**src/rtl/gray_step_arbiter.sv**
```systemverilog
// gray_step_arbiter
//   Shares one 3-bit gray counter between two requesters. Each request asks
//   for N count steps, optionally preceded by a counter clear. Grants are
//   round-robin; completion is reported together with the counter's
//   Overflow state.
//
// Ports
//   Clk            rising-edge clock
//   Reset          asynchronous, active-low reset
//   Req0/Req1      requests, held high until acknowledged
//   Steps0/Steps1  requested step count, sampled at acceptance
//   Clr0/Clr1      clear counter before stepping, sampled at acceptance
//   Ack0/Ack1      one-cycle pulse: request accepted
//   Done0/Done1    one-cycle pulse: requested steps completed
//   Done_Ovf       counter Overflow during the Done cycle, else 0
//   Busy           transaction in progress
//   Owner          current / last grant holder
//   Cnt_En         counter enable
//   Cnt_Clr        counter synchronous clear (active-high)
//   Cnt_Overflow   counter Overflow flag
module gray_step_arbiter #(
    parameter int STEP_W = 4
) (
    input  logic              Clk,
    input  logic              Reset,
    input  logic              Req0,
    input  logic              Req1,
    input  logic [STEP_W-1:0] Steps0,
    input  logic [STEP_W-1:0] Steps1,
    input  logic              Clr0,
    input  logic              Clr1,
    output logic              Ack0,
    output logic              Ack1,
    output logic              Done0,
    output logic              Done1,
    output logic              Done_Ovf,
    output logic              Busy,
    output logic              Owner,
    output logic              Cnt_En,
    output logic              Cnt_Clr,
    input  logic              Cnt_Overflow
);

    typedef enum logic [2:0] {
        IDLE,
        CLEAR,
        RUN,
        SETTLE,
        DONE
    } state_t;

    state_t            state, state_nxt;
    logic [STEP_W-1:0] rem, rem_nxt;
    logic              owner_q, owner_nxt;
    logic              prio, prio_nxt;
    logic              ack_q, ack_nxt;

    logic              win;
    logic [STEP_W-1:0] win_steps;
    logic              win_clr;

    // Single requester wins outright; a tie goes to the one named by prio.
    always_comb begin
        win       = (Req0 && Req1) ? prio : Req1;
        win_steps = win ? Steps1 : Steps0;
        win_clr   = win ? Clr1   : Clr0;
    end

    always_ff @(posedge Clk or negedge Reset) begin
        if (!Reset) begin
            state   <= IDLE;
            rem     <= '0;
            owner_q <= 1'b0;
            prio    <= 1'b0;
            ack_q   <= 1'b0;
        end else begin
            state   <= state_nxt;
            rem     <= rem_nxt;
            owner_q <= owner_nxt;
            prio    <= prio_nxt;
            ack_q   <= ack_nxt;
        end
    end

    always_comb begin
        state_nxt = state;
        rem_nxt   = rem;
        owner_nxt = owner_q;
        prio_nxt  = prio;
        ack_nxt   = 1'b0;

        case (state)
            IDLE: begin
                if (Req0 || Req1) begin
                    owner_nxt = win;
                    rem_nxt   = win_steps;
                    ack_nxt   = 1'b1;
                    if (win_clr)
                        state_nxt = CLEAR;
                    else if (win_steps != '0)
                        state_nxt = RUN;
                    else
                        state_nxt = SETTLE;
                end
            end
            CLEAR: begin
                state_nxt = (rem != '0) ? RUN : SETTLE;
            end
            RUN: begin
                rem_nxt = rem - 1'b1;
                if (rem == STEP_W'(1))
                    state_nxt = SETTLE;
            end
            // Counter Overflow is registered: one extra cycle lets it
            // reflect the final count before it is reported.
            SETTLE: begin
                state_nxt = DONE;
            end
            DONE: begin
                prio_nxt  = ~owner_q;
                state_nxt = IDLE;
            end
            default: begin
                state_nxt = IDLE;
            end
        endcase
    end

    always_comb begin
        Busy     = (state != IDLE);
        Cnt_En   = (state == RUN);
        Cnt_Clr  = (state == CLEAR);
        Done0    = (state == DONE) && !owner_q;
        Done1    = (state == DONE) &&  owner_q;
        Done_Ovf = (state == DONE) && Cnt_Overflow;
        Ack0     = ack_q && !owner_q;
        Ack1     = ack_q &&  owner_q;
        Owner    = owner_q;
    end

endmodule

```
**config.mk**
```make
export PLATFORM = ihp-sg13g2
export DESIGN_NAME = gray_step_arbiter
export DESIGN_NICKNAME = d
export VERILOG_FILES = /design/src/rtl/gray_step_arbiter.sv
export SDC_FILE = /design/constraint.sdc
export NUM_CORES = 1
export LEC_CHECK = 0
export ABC_AREA = 1
export BUFFER_PORTS_ARGS = -buffer_cell sg13g2_buf_1
export CAP_MARGIN = 20
export CORE_AREA = 18 18 81 84
export DETAILED_ROUTE_END_ITERATION = 7
export DIE_AREA = 0 0 99 102
export MAX_ROUTING_LAYER = Metal4
export PLACE_DENSITY = 0.58
export SLEW_MARGIN = 20
export SYNTH_ARGS = -nofsm -noshare
export SYNTH_HDL_FRONTEND = slang
export SYNTH_SLANG_ARGS = --single-unit
```
**constraint.sdc**
```tcl
create_clock -name Clk -period 0.9 [get_ports Clk]
set_input_delay 0.135 -clock Clk [delete_from_list [all_inputs] [get_ports Clk]]
set_output_delay 0.135 -clock Clk [all_outputs]
set_load 0.01 [all_outputs]
```
; Word-level counts from Yosys, hierarchy flattened
; Cells that the tools add are included.
[word_totals]
register_bits = 10
out_inout_bits = 9
[classes]
mux = 13
eq_ne = 7
reduce_logical = 16
bitwise_logic = 1
n_addsub = 1
[op_table]
columns = op, count
row1 = case mux 3 bit (4 select lines), 1
row2 = two-way mux 4 bit, 2
row3 = case mux 4 bit (2 select lines), 1
row4 = nonzero test 4 bit, 2
row5 = == test 3 x 2 -> 1 bit (second input constant), 2
row6 = logical AND 1 bit, 6
row7 = two-way mux 1 bit, 6
row8 = two-way mux 3 bit, 2
row9 = AND reduction 2 bit, 3
row10 = == test 4 x 1 -> 1 bit (second input constant), 1
row11 = subtractor 4 x 1 -> 4 bit (second input constant), 1
row12 = == test 3 x 1 -> 1 bit (second input constant), 1
row13 = == test 3 bit (second input constant), 1
row14 = logical NOT 3 bit, 1
row15 = nonzero test 3 bit, 1
row16 = two-way mux 2 bit, 1
row17 = != test 2 x 1 -> 1 bit (second input constant), 1
row18 = != test 2 bit (second input constant), 1
row19 = nonzero test 2 bit, 1
row20 = logical NOT 1 bit, 1
row21 = logical OR 1 bit, 1
row22 = NOT 1 bit, 1

; Logic depth before layout (Yosys ltp)
; Gate-level depths: netlist (run 1).
[depth]
depth_word = 8
ltp_mapped = 10
depth_no_buf = 10

; Least setup slack after synthesis (run 1)
; No wires, ideal clock.
[synth_timing]
kind = reg2reg
startpoint = reg state[0]
endpoint = reg rem[3]
path_buffers = 0
arrival_time_ns = 0.763
stages_incl_launch_ff = 7
setup_slack_ns = 0.014
setup_time_ns = 0.122
path_cell_list = dfrbpq_1 inv_4 nand3b_1 a21oi_2 nor2_2 a21oi_2 o21ai_1
[synth_between]
elab_chain_len = 3
word_cells_on_any_way = 6
cone_classes = 2 x eq/ne / 1 x mux / 3 x reduce/logical
[synth_lines]
columns = element, line_no
row1 = from (decl), 52  ; state_t state, state_nxt;
row2 = from (signal assigned), 77  ; state <= state_nxt;
row3 = == test 3 x 2 -> 1 bit / logical NOT 3 bit (equally long branches), 92  ; case (state)
row4 = nonzero test 2 bit (no source line) / != test 2 bit (equally long branches), n/a
row5 = AND reduction 2 bit (no source line), n/a
row6 = to (signal assigned), 78  ; rem <= rem_nxt;
row7 = to (decl), 53  ; logic [STEP_W-1:0] rem, rem_nxt;
; Several ways; a longest one is shown, not always the timed one.
; A chain may end at the register's enable or synchronous reset.

; Worst setup path after layout (run 1)
[layout_timing]
startpoint = reg state[2]
endpoint = out Done0
[layout_between]
elab_chain_len = 2
[layout_lines]
columns = element, line_no
row1 = == test 3 bit, 133  ; Done0 = (state == DONE) && !owner_q;
row2 = logical AND 1 bit, 133
row3 = to (decl), 34  ; output logic Done0,
; No other way between the ends.

==> results of run 1 <==
layer usage:
layer   GRT usage (%)  share of wire, %
Metal5              -                 0
Metal4              0               1.5
Metal3           6.43                41
Metal2           11.5                57
cell usage after synthesis:
library cell  number
inv_2              1
dfrbpq_1          10
nor2_1             7
nor4_1             1
a22oi_1            2
nor2_2             1
nand3b_1           1
o21ai_1            7
nand2b_1           1
nand3_1            6
nand2_2            1
nor3_1             4
xor2_1             1
inv_1             13
nand2_1           19
inv_4              1
nor2b_1            3
a21oi_2            2
nor3_2             1
a21oi_1            5
power by group:
part | internal [W] | total (W) | switching [W]
Sequential | 0.000912 | 0.00102 | 0.000110
Clock | 0.0000664 | 0.000158 | 0.0000917
Combinational | 0.000645 | 0.00129 | 0.000643
Total | 0.00162 | 0.00247 | 0.000845
cell type report:
type                    count  area [sq um]
inverters                  15           102
fillers                   271          2270
clock buffers               3          27.2
flip-flops and latches     10           495
multi-input cells          62           608
repair buffers             60           510
worst max-delay path: stages, from the launching register on:
cell and delay, ns:
dfrbpq_2 0.21, buf_2 0.08, nand3_1 0.13, buf_2 0.11, nor2_2 0.04, buf_2 0.08
kinds of logic (layout without fill, tap and decap cells):
group | Yosys count | count (layout)
AO/OA/AOI/OAI | 16 | 16
flip-flops | 10 | 10
buffers and inverters | 15 | 78
AND/OR/NAND/NOR | 45 | 45
XOR/XNOR | 1 | 1
sequential cells by signal, indices dropped and copies added (netlist names):
name and cells:
rem 4, state 3, ack_q 1, Owner 1
prio 1
worst paths after layout:
path                          start       end  slack (ns)  depth (start not counted)
setup / recovery           state[2]     Done0       -0.05                          5
hold / removal                Reset    rem[2]        0.21                          1
min in group Clk               Clr1  state[1]        0.23                          4
hold reg to reg              rem[1]    rem[1]        0.34                          2
setup reg to reg               prio  state[0]           0                         10
max in group asynchronous     Reset  state[0]        0.50                          2
metrics by stage:
stage	TNS, ns	instance area [sq um]	setup WS [ns]	power (W)
after floorplan	0	1130	0.0145	0.00155
after global placement	-0.00134	1420	-0.00134	0.00186
after detailed placement	-0.0326	1420	-0.0293	0.00188
after CTS	-0.284	1650	-0.0811	0.00228
after global routing	-0.924	1740	-0.123	0.00266
final	-0.105	1740	-0.0525	0.00247
timing repair:
action,4_1_cts,5_1_grt
setup buffers,21,8
gates cloned,0,0
pin swaps,4,10
endpoints found under the setup margin,10,15
resized for setup,16,23
==> results.txt, run 1 <==
- Total Routing Usage GR: 6.00%
* Type of element capturing the critical path: primary output
* Gpl congestion: 0.725
- Counting every sink on the clock net gives 10.
- The first global-routing pass estimated 4860 um of wire.
- Signal arrival time at the worst endpoint: 0.82 ns
- Xor and xnor area share after synthesis: 1.28%
- Along the worst path, the maximum fanout reaches 3.
- Wires add up to 2890 um.
- LEAKAGE: 149 nW
- Row count: 17
- The routed design uses 1180 um of Metal3 wire.
* Wirelength per Cell: 19.2 um
* Smallest hold slack: 0.210 ns
- The run finished, with violations left.
- The number of placed instances, taps included, is 127.
- In the routed design, unresolved DRC markers number 0.
- Number of max-fanout violations in the final report: 0
- Vias post-DR: 748
* Maxcap violations: 0
* Area of the mapped netlist: 1130 sq um
* Most common library cell in the layout ignoring fill and taps: buf_1
* Input/output buffers: 23
* Starting utilization of the core area: 28.2%
- Post-layout instance count excluding filler cells: 150
* Antenna diodes: 0
* Count of TritonRoute iterations in the first routing pass: 4
- A synthesized cell averages 13.0 sq um.
- Number of storage elements in the synthesis netlist: 10
* Via-per-instance ratio: 4.99
- Number of antenna violations at the first check in global routing: 0
- Slew Viols, Final: 0
* Inserted Clock Buffers: 3
- STA classifies the critical path startpoint as a register.
- Failing checks: setup timing
- Final min period: 0.953 ns
- The synthesized netlist devotes 14.1% of its cell area to compound gates.
- Clock transition at path regs: 0.06 ns
- Actual transition at the worst max-transition pin: 0.212 ns
- Number of distinct library cells after synthesis: 20
- The count of nets left with antenna violations once routing finished came out at 0.
* Overall die area: 10100 sq um
- Measured against the total synthesized area, the mux share comes to 0%.
- Power density over the cells: 1420 nW/um^2
- Required time at the worst-slack endpoint: 0.76 ns
- At the end of the flow, the number of nets in the layout was 167.
- Static timing analysis puts the maximum clock frequency at 1050 MHz.
* Final hold violations: 0
- The synthesized design devotes to its leading area cell type 43.3% of total area.
* Worst ir drop on vdd: 7910 uV
- Cells fill 43.4% of the core in the end.
* Via count of the first global-routing pass: 810
- Metal2 Wirelength: 1660 um
* Fraction of layout cells with a size suffix above 1: 30.7%
- Measured along the x axis, the die boundary spans 99 um.
- Clock H-tree levels: 1
- Clock tree root driver cell: buf_2
- Floorplan core area: 4010 sq um
- Area growth syn-to-layout: 54.1%
* Clock insertion delay at the later pin of the skew report: 0.16 ns
* Share of the yosys chip area belonging to registers: 43.3%
- Tap insertion was completed with 0 tapcells.
- After technology mapping, the gate count stands at 87.
- Largest net degree at the start of global routing: 8
* Setup repair after global routing missed its margin: yes
* Total of endpoints with negative setup slack in the final report: 4
- Warnings from Yosys: 1
- Synth area leaders: dfrbpq_1, nand2_1, inv_1, o21ai_1, nand3_1
- By area, the combinational part of the netlist is dominated by simple AND/OR/NAND/NOR gates.
- Summing the areas of all and, or, nand and nor instances in the mapped netlist gives 33.4% of the synthesized area.
* Boundary pin count: 24
* Fin crit share: 106%
- Wire segments on Metal4 add up to 44 um in the final route.
* Post-Route Skew: 0.00220 ns
- Die Ht: 102 um
- Total congestion overflow after global routing: 0
- For this design, the CTS-stage hold fixing added 0 buffers.
- In this run the tightest slew margin relative to its limit is 91.5%.
- In the post-route analysis, the smallest setup slack over all paths is -0.0525 ns.
- In the layout the commonest cells are buf_1, buf_2, nand2_1.
* Cell type with the largest total area after synthesis: dfrbpq_1
* Number of violations reported at the end of detailed-routing iteration 0: 51
- CTS tree: built
* Detailed placement HPWL: 2150 um
- CP Class: register to primary output
- Worst hold path class: input pin to async pin
- Net count after synthesis: 102
- Counting along the longest clock path gives a buffer depth of 2.
Power figures use the tool's default switching activity.
==> run 2, diff against run 1 <==
==> constraint.sdc (replaced) <==
create_clock -name Clk -period 0.9 [get_ports Clk]
set_input_delay 0 -clock Clk [delete_from_list [all_inputs] [get_ports Clk]]
set_output_delay 0 -clock Clk [all_outputs]
set_load 0.01 [all_outputs]
==> results.txt, run 2 (synthesis gave the netlist of run 1 again) <==
- Largest net degree at the start of global routing: 9
- Inserted Clock Buffers: 3
- Following the worst setup path forward leads to its endpoint at state[0].
* Layout fillers: 273
- Final wirelength: 2860 um
- Max reg flops: 4
- Tap insertion was completed with 0 tapcells.
* DRT antenna net count: 0
- Number of nets in the final layout: 158
* Die Ht: 102 um
* Total congestion overflow after global routing: 0
- Launching element of the worst setup path: prio
- The routed design uses 1200 um of Metal3 wire.
- Actual transition at the worst max-transition pin: 0.233 ns
* Headroom to the max-slew limit: 90.7%
- Crit. path cell count: 10
- In this run the static leakage power is 153 nW.
* Number of violations reported at the end of detailed-routing iteration 0: 42
- Outcome: completed
- Gpl congestion: 0.740
- Global routing used 5.14% of the available tracks across all layers.
* Buffers & Inverters on Critical Path: 1
- In this run the power density over the cells is 1400 nW/um^2.
- Reg-to-reg critical path endpoint: state[0]
* Most frequent cells in the layout: buf_1, buf_2, inv_1, nand2_2, nand2_1
- The final max-slew violation count was 0.
- The max-fanout violation count is 0.
- Smallest hold slack: 0.0960 ns
- Cells with a size suffix above 1 make up 30.5% of the layout.
- CP Class: register to register
- Chip width: 99 um
- In the final routing, the length of wire on Metal2 measures 1600 um.
- The later pin in the worst-skew pair is clocked with a latency of 0.16 ns.
* Via-per-instance ratio: 5.12
- TritonCTS built the clock tree.
- In this run the critical register-to-register path is launched from prio.
- Dpl cell area: 1400 sq um
* Starting utilization of the core area: 28.2%
- The worst setup path is captured at a register.
- Vias post-DR: 722
- Total of endpoints with negative setup slack in the final report: 0
- The library cell used most frequently in the layout, excluding fill and tap cells, is buf_1.
- In this run the number of H-tree levels came out at 1.
- Maxcap violations: 0
- The worst setup path is launched from a register.
- Once layout is complete, the utilization of the core stands at 41.3%.
- On the critical path, the stage with the largest delay is an instance of dfrbpq_1.
- The final critical path takes up 99.7% of the cycle.
- During I/O placement, the number of pins put on the boundary was 24.
- Setup repair after global routing missed its margin: yes
* Detailed-routed wire length on Metal4: 64 um
- Area occupied by registers: 495 sq um
- With fillers left out, the area of the finished cells amounts to 1650 sq um.
- After detailed routing, no signal wire sits above Metal4.
* Final hold violations: 0
- The first global-routing pass estimated 4130 um of wire.
- STA puts the critical path data required time at 0.94 ns.
- Via count of the first global-routing pass: 711
* Highest Clock Rate: 1110 MHz
- Cell depth of the worst flop-to-flop path: 10
- The kind of cell with the highest combined delay along the critical path is simple AND/OR/NAND/NOR gates.
* CTS sink count: 10
* Clock buffer depth: 2
- Hold buffers post-CTS: 0
- CP cell instances: inv_2 -> nand2_2 -> nand2_2 -> nand2_2 -> nand2_2 -> nor2_2 -> nand2_1 -> nand2_1 -> nand2_1 -> a21oi_1
* Reg with most FFs: rem
- Cell depth of the worst min-delay path: 3
* Largest driver fanout on the critical path: 6
- Most used cell, CP: nand2_2
* Post-route total power: 0.00232 W
* Overall die area: 10100 sq um
- After detailed routing, the average wire length per cell comes to 20.3 um.
- Clock transition at path regs: 0.06 ns
- In this run the clock root is driven by a buf_2.
- The initialized floorplan defines 17 standard-cell rows.
- At the worst endpoint, the arrival time is 0.94 ns.
* Flop-to-flop setup slack: 0.003 ns
- From synthesis to final layout, the design area changed by 46.4%.
- Post-Route Skew: 0.00220 ns
- The count of buffers added on input and output ports is 23.
- Worst ir drop on vdd: 6230 uV
- Detailed placement HPWL: 2150 um
- Number of remaining DRC errors: 0
- The repair_antennas step left the layout with diodes totalling 0.
- Count of TritonRoute iterations in the first routing pass: 4
* Multi-input logic area: 615 sq um
- Number of antenna violations at the first check in global routing: 0
* Floorplan core area: 4010 sq um
- Worst hold path class: input pin to register
- Final min period: 0.897 ns
- Leading registers by flop count: rem (4), state (3)
- In this design, the stage delay of the slowest critical-path cell is 0.19 ns.
[run 2: changes by cell type in the layout (fill, tap and decap cells not counted), sizes merged]
cell,previous run,this run
buf,63,54
[run 2: area by class of cell]
| cell class | instances | area share [%] |
|---|---|---|
| Clock buffer | 3 | 1.64 |
| Inverter | 15 | 5.81 |
| Multi-Input combinational cell | 62 | 37.2 |
| Sequential cell | 10 | 29.9 |
| Timing Repair Buffer | 51 | 25.4 |
[run 2: stage by stage]
step           TNS (ns)  instances  worst slack, ns
6_report              0        141          0.00309
5_1_grt          -0.413        141          -0.0933
4_1_cts               0        130          0.00349
3_5_place_dp    -0.0493        124          -0.0422
3_3_place_gp          0        124           0.0135
2_1_floorplan         0         87           0.0145
[run 2: worst min path at each step]
| stage | startpoint | endpoint | slack, ns |
|---|---|---|---|
| after floorplan | Cnt_Overflow | Done_Ovf | 0.07 |
| after global placement | Cnt_Overflow | Done_Ovf | 0.20 |
| after detailed placement | Cnt_Overflow | Done_Ovf | 0.20 |
| after CTS | Req0 | state[1] | 0.1 |
| after global routing | Req0 | state[1] | 0.09 |
| final | Req0 | state[1] | 0.1 |
[run 2: power breakdown]
part           internal, W  switching, W  total [W]
combinational     0.000542      0.000610    0.00115
sequential        0.000911     0.0000978    0.00101
clock            0.0000664     0.0000924   0.000159
total              0.00152      0.000800    0.00232
[run 2: repair_timing]
| item | 4_1_cts | 5_1_grt |
|---|---|---|
| setup endpoints to repair | 6 | 11 |
| pin swaps | 2 | 13 |
| setup buffers | 3 | 11 |
| resized for setup | 4 | 32 |
[run 2: metal layers]
| layer | GRT usage [%] | vias to the layer above |
|---|---|---|
| Metal1 | - | 398 |
| Metal2 | 9.73 | 313 |
| Metal3 | 5.57 | 11 |
| Metal4 | 0 | 0 |
| Metal5 | - | - |
[run 2: tightest hold or removal path, cell delays in order]
cell and delay, ns:
buf_1 0.09, nor3_2 0.07, a21oi_2 0.03
==> run 3, diff against run 2 <==
Settings changed: ABC_AREA 1 to unset, PLACE_DENSITY 0.58 to 0.59.
==> results.txt, run 3 <==
- Xor and xnor area share after synthesis: 1.25%
- Headroom to the max-slew limit: 90.7%
- After synthesis, the netlist uses 21 different library cells.
- Of the total power, the clock network draws 8.0%.
* Ranking of synthesized cells by instance count: dfrbpq_1, o21ai_1, nor2_1, nor3_1
- After synthesis, the share of cell area in mux cells is 0%.
* Slowest cell on crit path: dfrbpq_2
- The final max-slew violation count came to 0.
- The floorplan step defined a die boundary enclosing 10100 sq um.
- In the detailed route, the total length drawn on Metal3 is 1050 um.
- Post-Route Skew: 0.00185 ns
- Number of max-fanout violations in the final report: 0
- Static timing analysis puts the maximum clock frequency at 1210 MHz.
- Most common cell in the synthesized netlist: dfrbpq_1
- CTS tree: built
- Worst ir drop on vdd: 6220 uV
* Clock transition at path regs: 0.06 ns
- Net count after synthesis: 93
- Post-route total power: 0.00199 W
* Synthesized netlist cell count: 78
* Area occupied by registers: 495 sq um
- For this run, design rule violations remaining after detail routing come to 0.
* Number of violations reported at the end of detailed-routing iteration 0: 51
* Hold buffers post-CTS: 0
- Dominant combinational cell family by area after synthesis: simple AND/OR/NAND/NOR gates
- Worst hold path class: input pin to register
- The worst setup path is captured at a register.
- Post-synthesis average cell area: 14.9 sq um
- In this run the vertical extent of the chip is 102 um.
- Share of the yosys chip area belonging to registers: 42.3%
- Once detailed placement completed, the half-perimeter wirelength came to 2070 um.
- Clock insertion delay at the later pin of the skew report: 0.16 ns
- Setup repair after global routing left no endpoint under its margin.
* Post-Route Utilization: 34.5%
- For this run, the number of Yosys warnings is 1.
- In the final routing, the length of wire on Metal2 measures 1350 um.
- Outcome: completed
- For this run, the leading register cell type out of synthesis is dfrbpq_1.
- The worst path uses 92.1% of the clock period.
- Ranked by flip-flop count, first place goes to rem.
- Antenna diodes: 0
- Clock buffer depth: 2
- The count of cells in the finished layout, fillers not included, comes to 109.
* Switching share of power: 32.9%
- After detailed routing, the average wire length per cell comes to 22.2 um.
* Final hold violations: 0
* Largest net degree at the start of global routing: 9
- Setup violations remaining at the end of the flow were counted as 0.
* Comb pwr share: 39.8%
* Most common library cell in the layout ignoring fill and taps: buf_1
- After routing, the total negative slack on setup checks comes to 0 ns.
- The internal power of the cells totals 0.00133 W.
- Buffers placed on the I/O ports in this run total 23.
* Row count: 17
- Of the total synthesized cell area, the portion taken by AND, OR, NAND and NOR gates is 33.3%.
- For this run, the slowest stage of the critical path takes 0.21 ns.
- Cell total after placement: 106
* Well Taps: 0
- Counting the fill cells in the layout gives 289.
- For the pin with the worst max-slew slack, the measured transition is 0.233 ns.
- The first TritonRoute pass finished after 4 iterations.
- For this block, the via count after detailed routing is 634.
* Detailed-routed wire length on Metal4: 24 um
* Number of storage elements in the synthesis netlist: 10
- Fraction of layout cells with a size suffix above 1: 10.1%
* Required time at the worst-slack endpoint: 0.93 ns
- After the last flow step, the layout net total stands at 126.
- CP cell instances: or2_1 -> a21o_1 -> a21o_1 -> a221oi_1
- The largest registers in the layout are rem (4), state (3).
- Via count of the first global-routing pass: 690
* Signal arrival time at the worst endpoint: 0.86 ns
- Most used cell, CP: a21o_1
- CTS built an H-tree with a depth of 1.
* Multi-input logic area: 606 sq um
- For this design the ratio of total power to cell area is 1440 nW/um^2.
- Of the total power, registers draw 52.1%.
- Number of antenna violations at the first check in global routing: 0
- Via-per-instance ratio: 5.82
- Chip width: 99 um
- Final min period: 0.829 ns
- Final wirelength: 2420 um
* Fraction of post-synthesis cell area in the top cell type by area: 42.3%
- The analysis attributes to net switching a power of 0.000653 W.
* Floorplan core area: 4010 sq um
* CP Class: register to register
- Buffers added to address setup during post-CTS repair amount to 0.
- In the global route stage, overall resource usage came out at 4.98%.
- Boundary pin count: 24
* Clock tree root driver cell: buf_2
- The first global-routing pass estimated 4000 um of wire.
- Total congestion overflow after global routing: 0
- Once the floorplan was initialized, standard cells occupied 28.9% of the core.
* Largest driver fanout on the critical path: 5
- Sorting the synthesized cells by area gives the leading types as dfrbpq_1, o21ai_1, nor3_1, and2_1, nor2_1.
* LEAKAGE: 165 nW
- The worst setup path is launched from a register.
* Inserted Clock Buffers: 3
* Area growth syn-to-layout: 19.2%
- Cell type with the largest total area after synthesis: dfrbpq_1
- Maxcap violations: 0
- DRT antenna net count: 0
- The cell area that synthesis handed to floorplanning was 1160 sq um.
- Most frequent cells in the layout: buf_1, o21ai_1, dfrbpq_1, nor2_1, nor3_1
- The congestion estimate from routability-driven global placement came to 0.661.
- Max reg flops: 4
- CTS sink count: 10
* Complex-gate fraction of the synthesized area: 17.1%
run 3: cell count changes after synthesis, sizes merged, moves of 3 or more:
cell,delta
nor3,+3
nor4,+3
nand3,-6
and2,+6
inv,-9
nand2,-18
and3,+4
a221oi,+3
run 3: cell type report:
class                      instances  share of cell area, %
clock buffer                       3                   1.97
inverter                           6                   2.36
multi-input combinational         60                   43.8
sequential                        10                   35.8
timing repair buffer              30                   16.0
run 3: path summary, 6_finish.rpt:
check / startpoint / end / slack [ns] / cells after the start
worst max-delay path: state[2] / rem[1] / 0.07 / 4
worst min-delay path: Steps0[0] / rem[0] / 0.05 / 3
worst max register to register: state[2] / rem[1] / 0.07 / 4
worst min register to register: prio / prio / 0.33 / 2
max in group asynchronous: Reset / rem[0] / 0.56 / 2
min in group asynchronous: Reset / state[0] / 0.20 / 1
run 3: kinds of logic (layout without fill, tap and decap cells):
kind of cell | count (synthesis) | in the layout
compound gates | 19 | 19
flops | 10 | 10
simple gates | 40 | 40
xor+xnor | 1 | 1
buf+inv | 8 | 39
run 3: repair_timing:
item,4_1_cts,5_1_grt
endpoints found under the hold margin,0,0
resized for setup,0,6
setup endpoints to repair,0,6
run 3: layer usage:
layer	vias up	share of wire (%)	GRT usage [%]
Metal1	351	-	-
Metal2	279	56	9.50
Metal3	4	43	5.35
Metal4	0	0.99	0
Metal5	-	0	-
run 3: stage by stage:
stage	instance area [sq um]	setup slack (ns)	hold slack (ns)
2_1_floorplan	1160	0.0489	0.0707
3_3_place_gp	1340	0.0584	0.195
3_5_place_dp	1340	0.0427	0.198
4_1_cts	1370	0.0113	0.0538
5_1_grt	1380	0.00194	0.0577
6_report	1380	0.0708	0.0514
run 3: power groups by stage:
stage                     Combinational (W)  Clock, W  Sequential, W
final                              0.000792  0.000159        0.00104
after global routing               0.000892  0.000183        0.00106
after CTS                          0.000796  0.000164        0.00103
after detailed placement           0.000791         0        0.00104
after global placement             0.000788         0        0.00103
after floorplan                    0.000553         0        0.00103
run 3: worst max-delay path, delay by kind of cell (launching register included):
family | cells | cell delay (ns)
AND/OR/NAND/NOR | 1 | 0.11
flip-flops | 1 | 0.21
AO/OA/AOI/OAI | 3 | 0.37
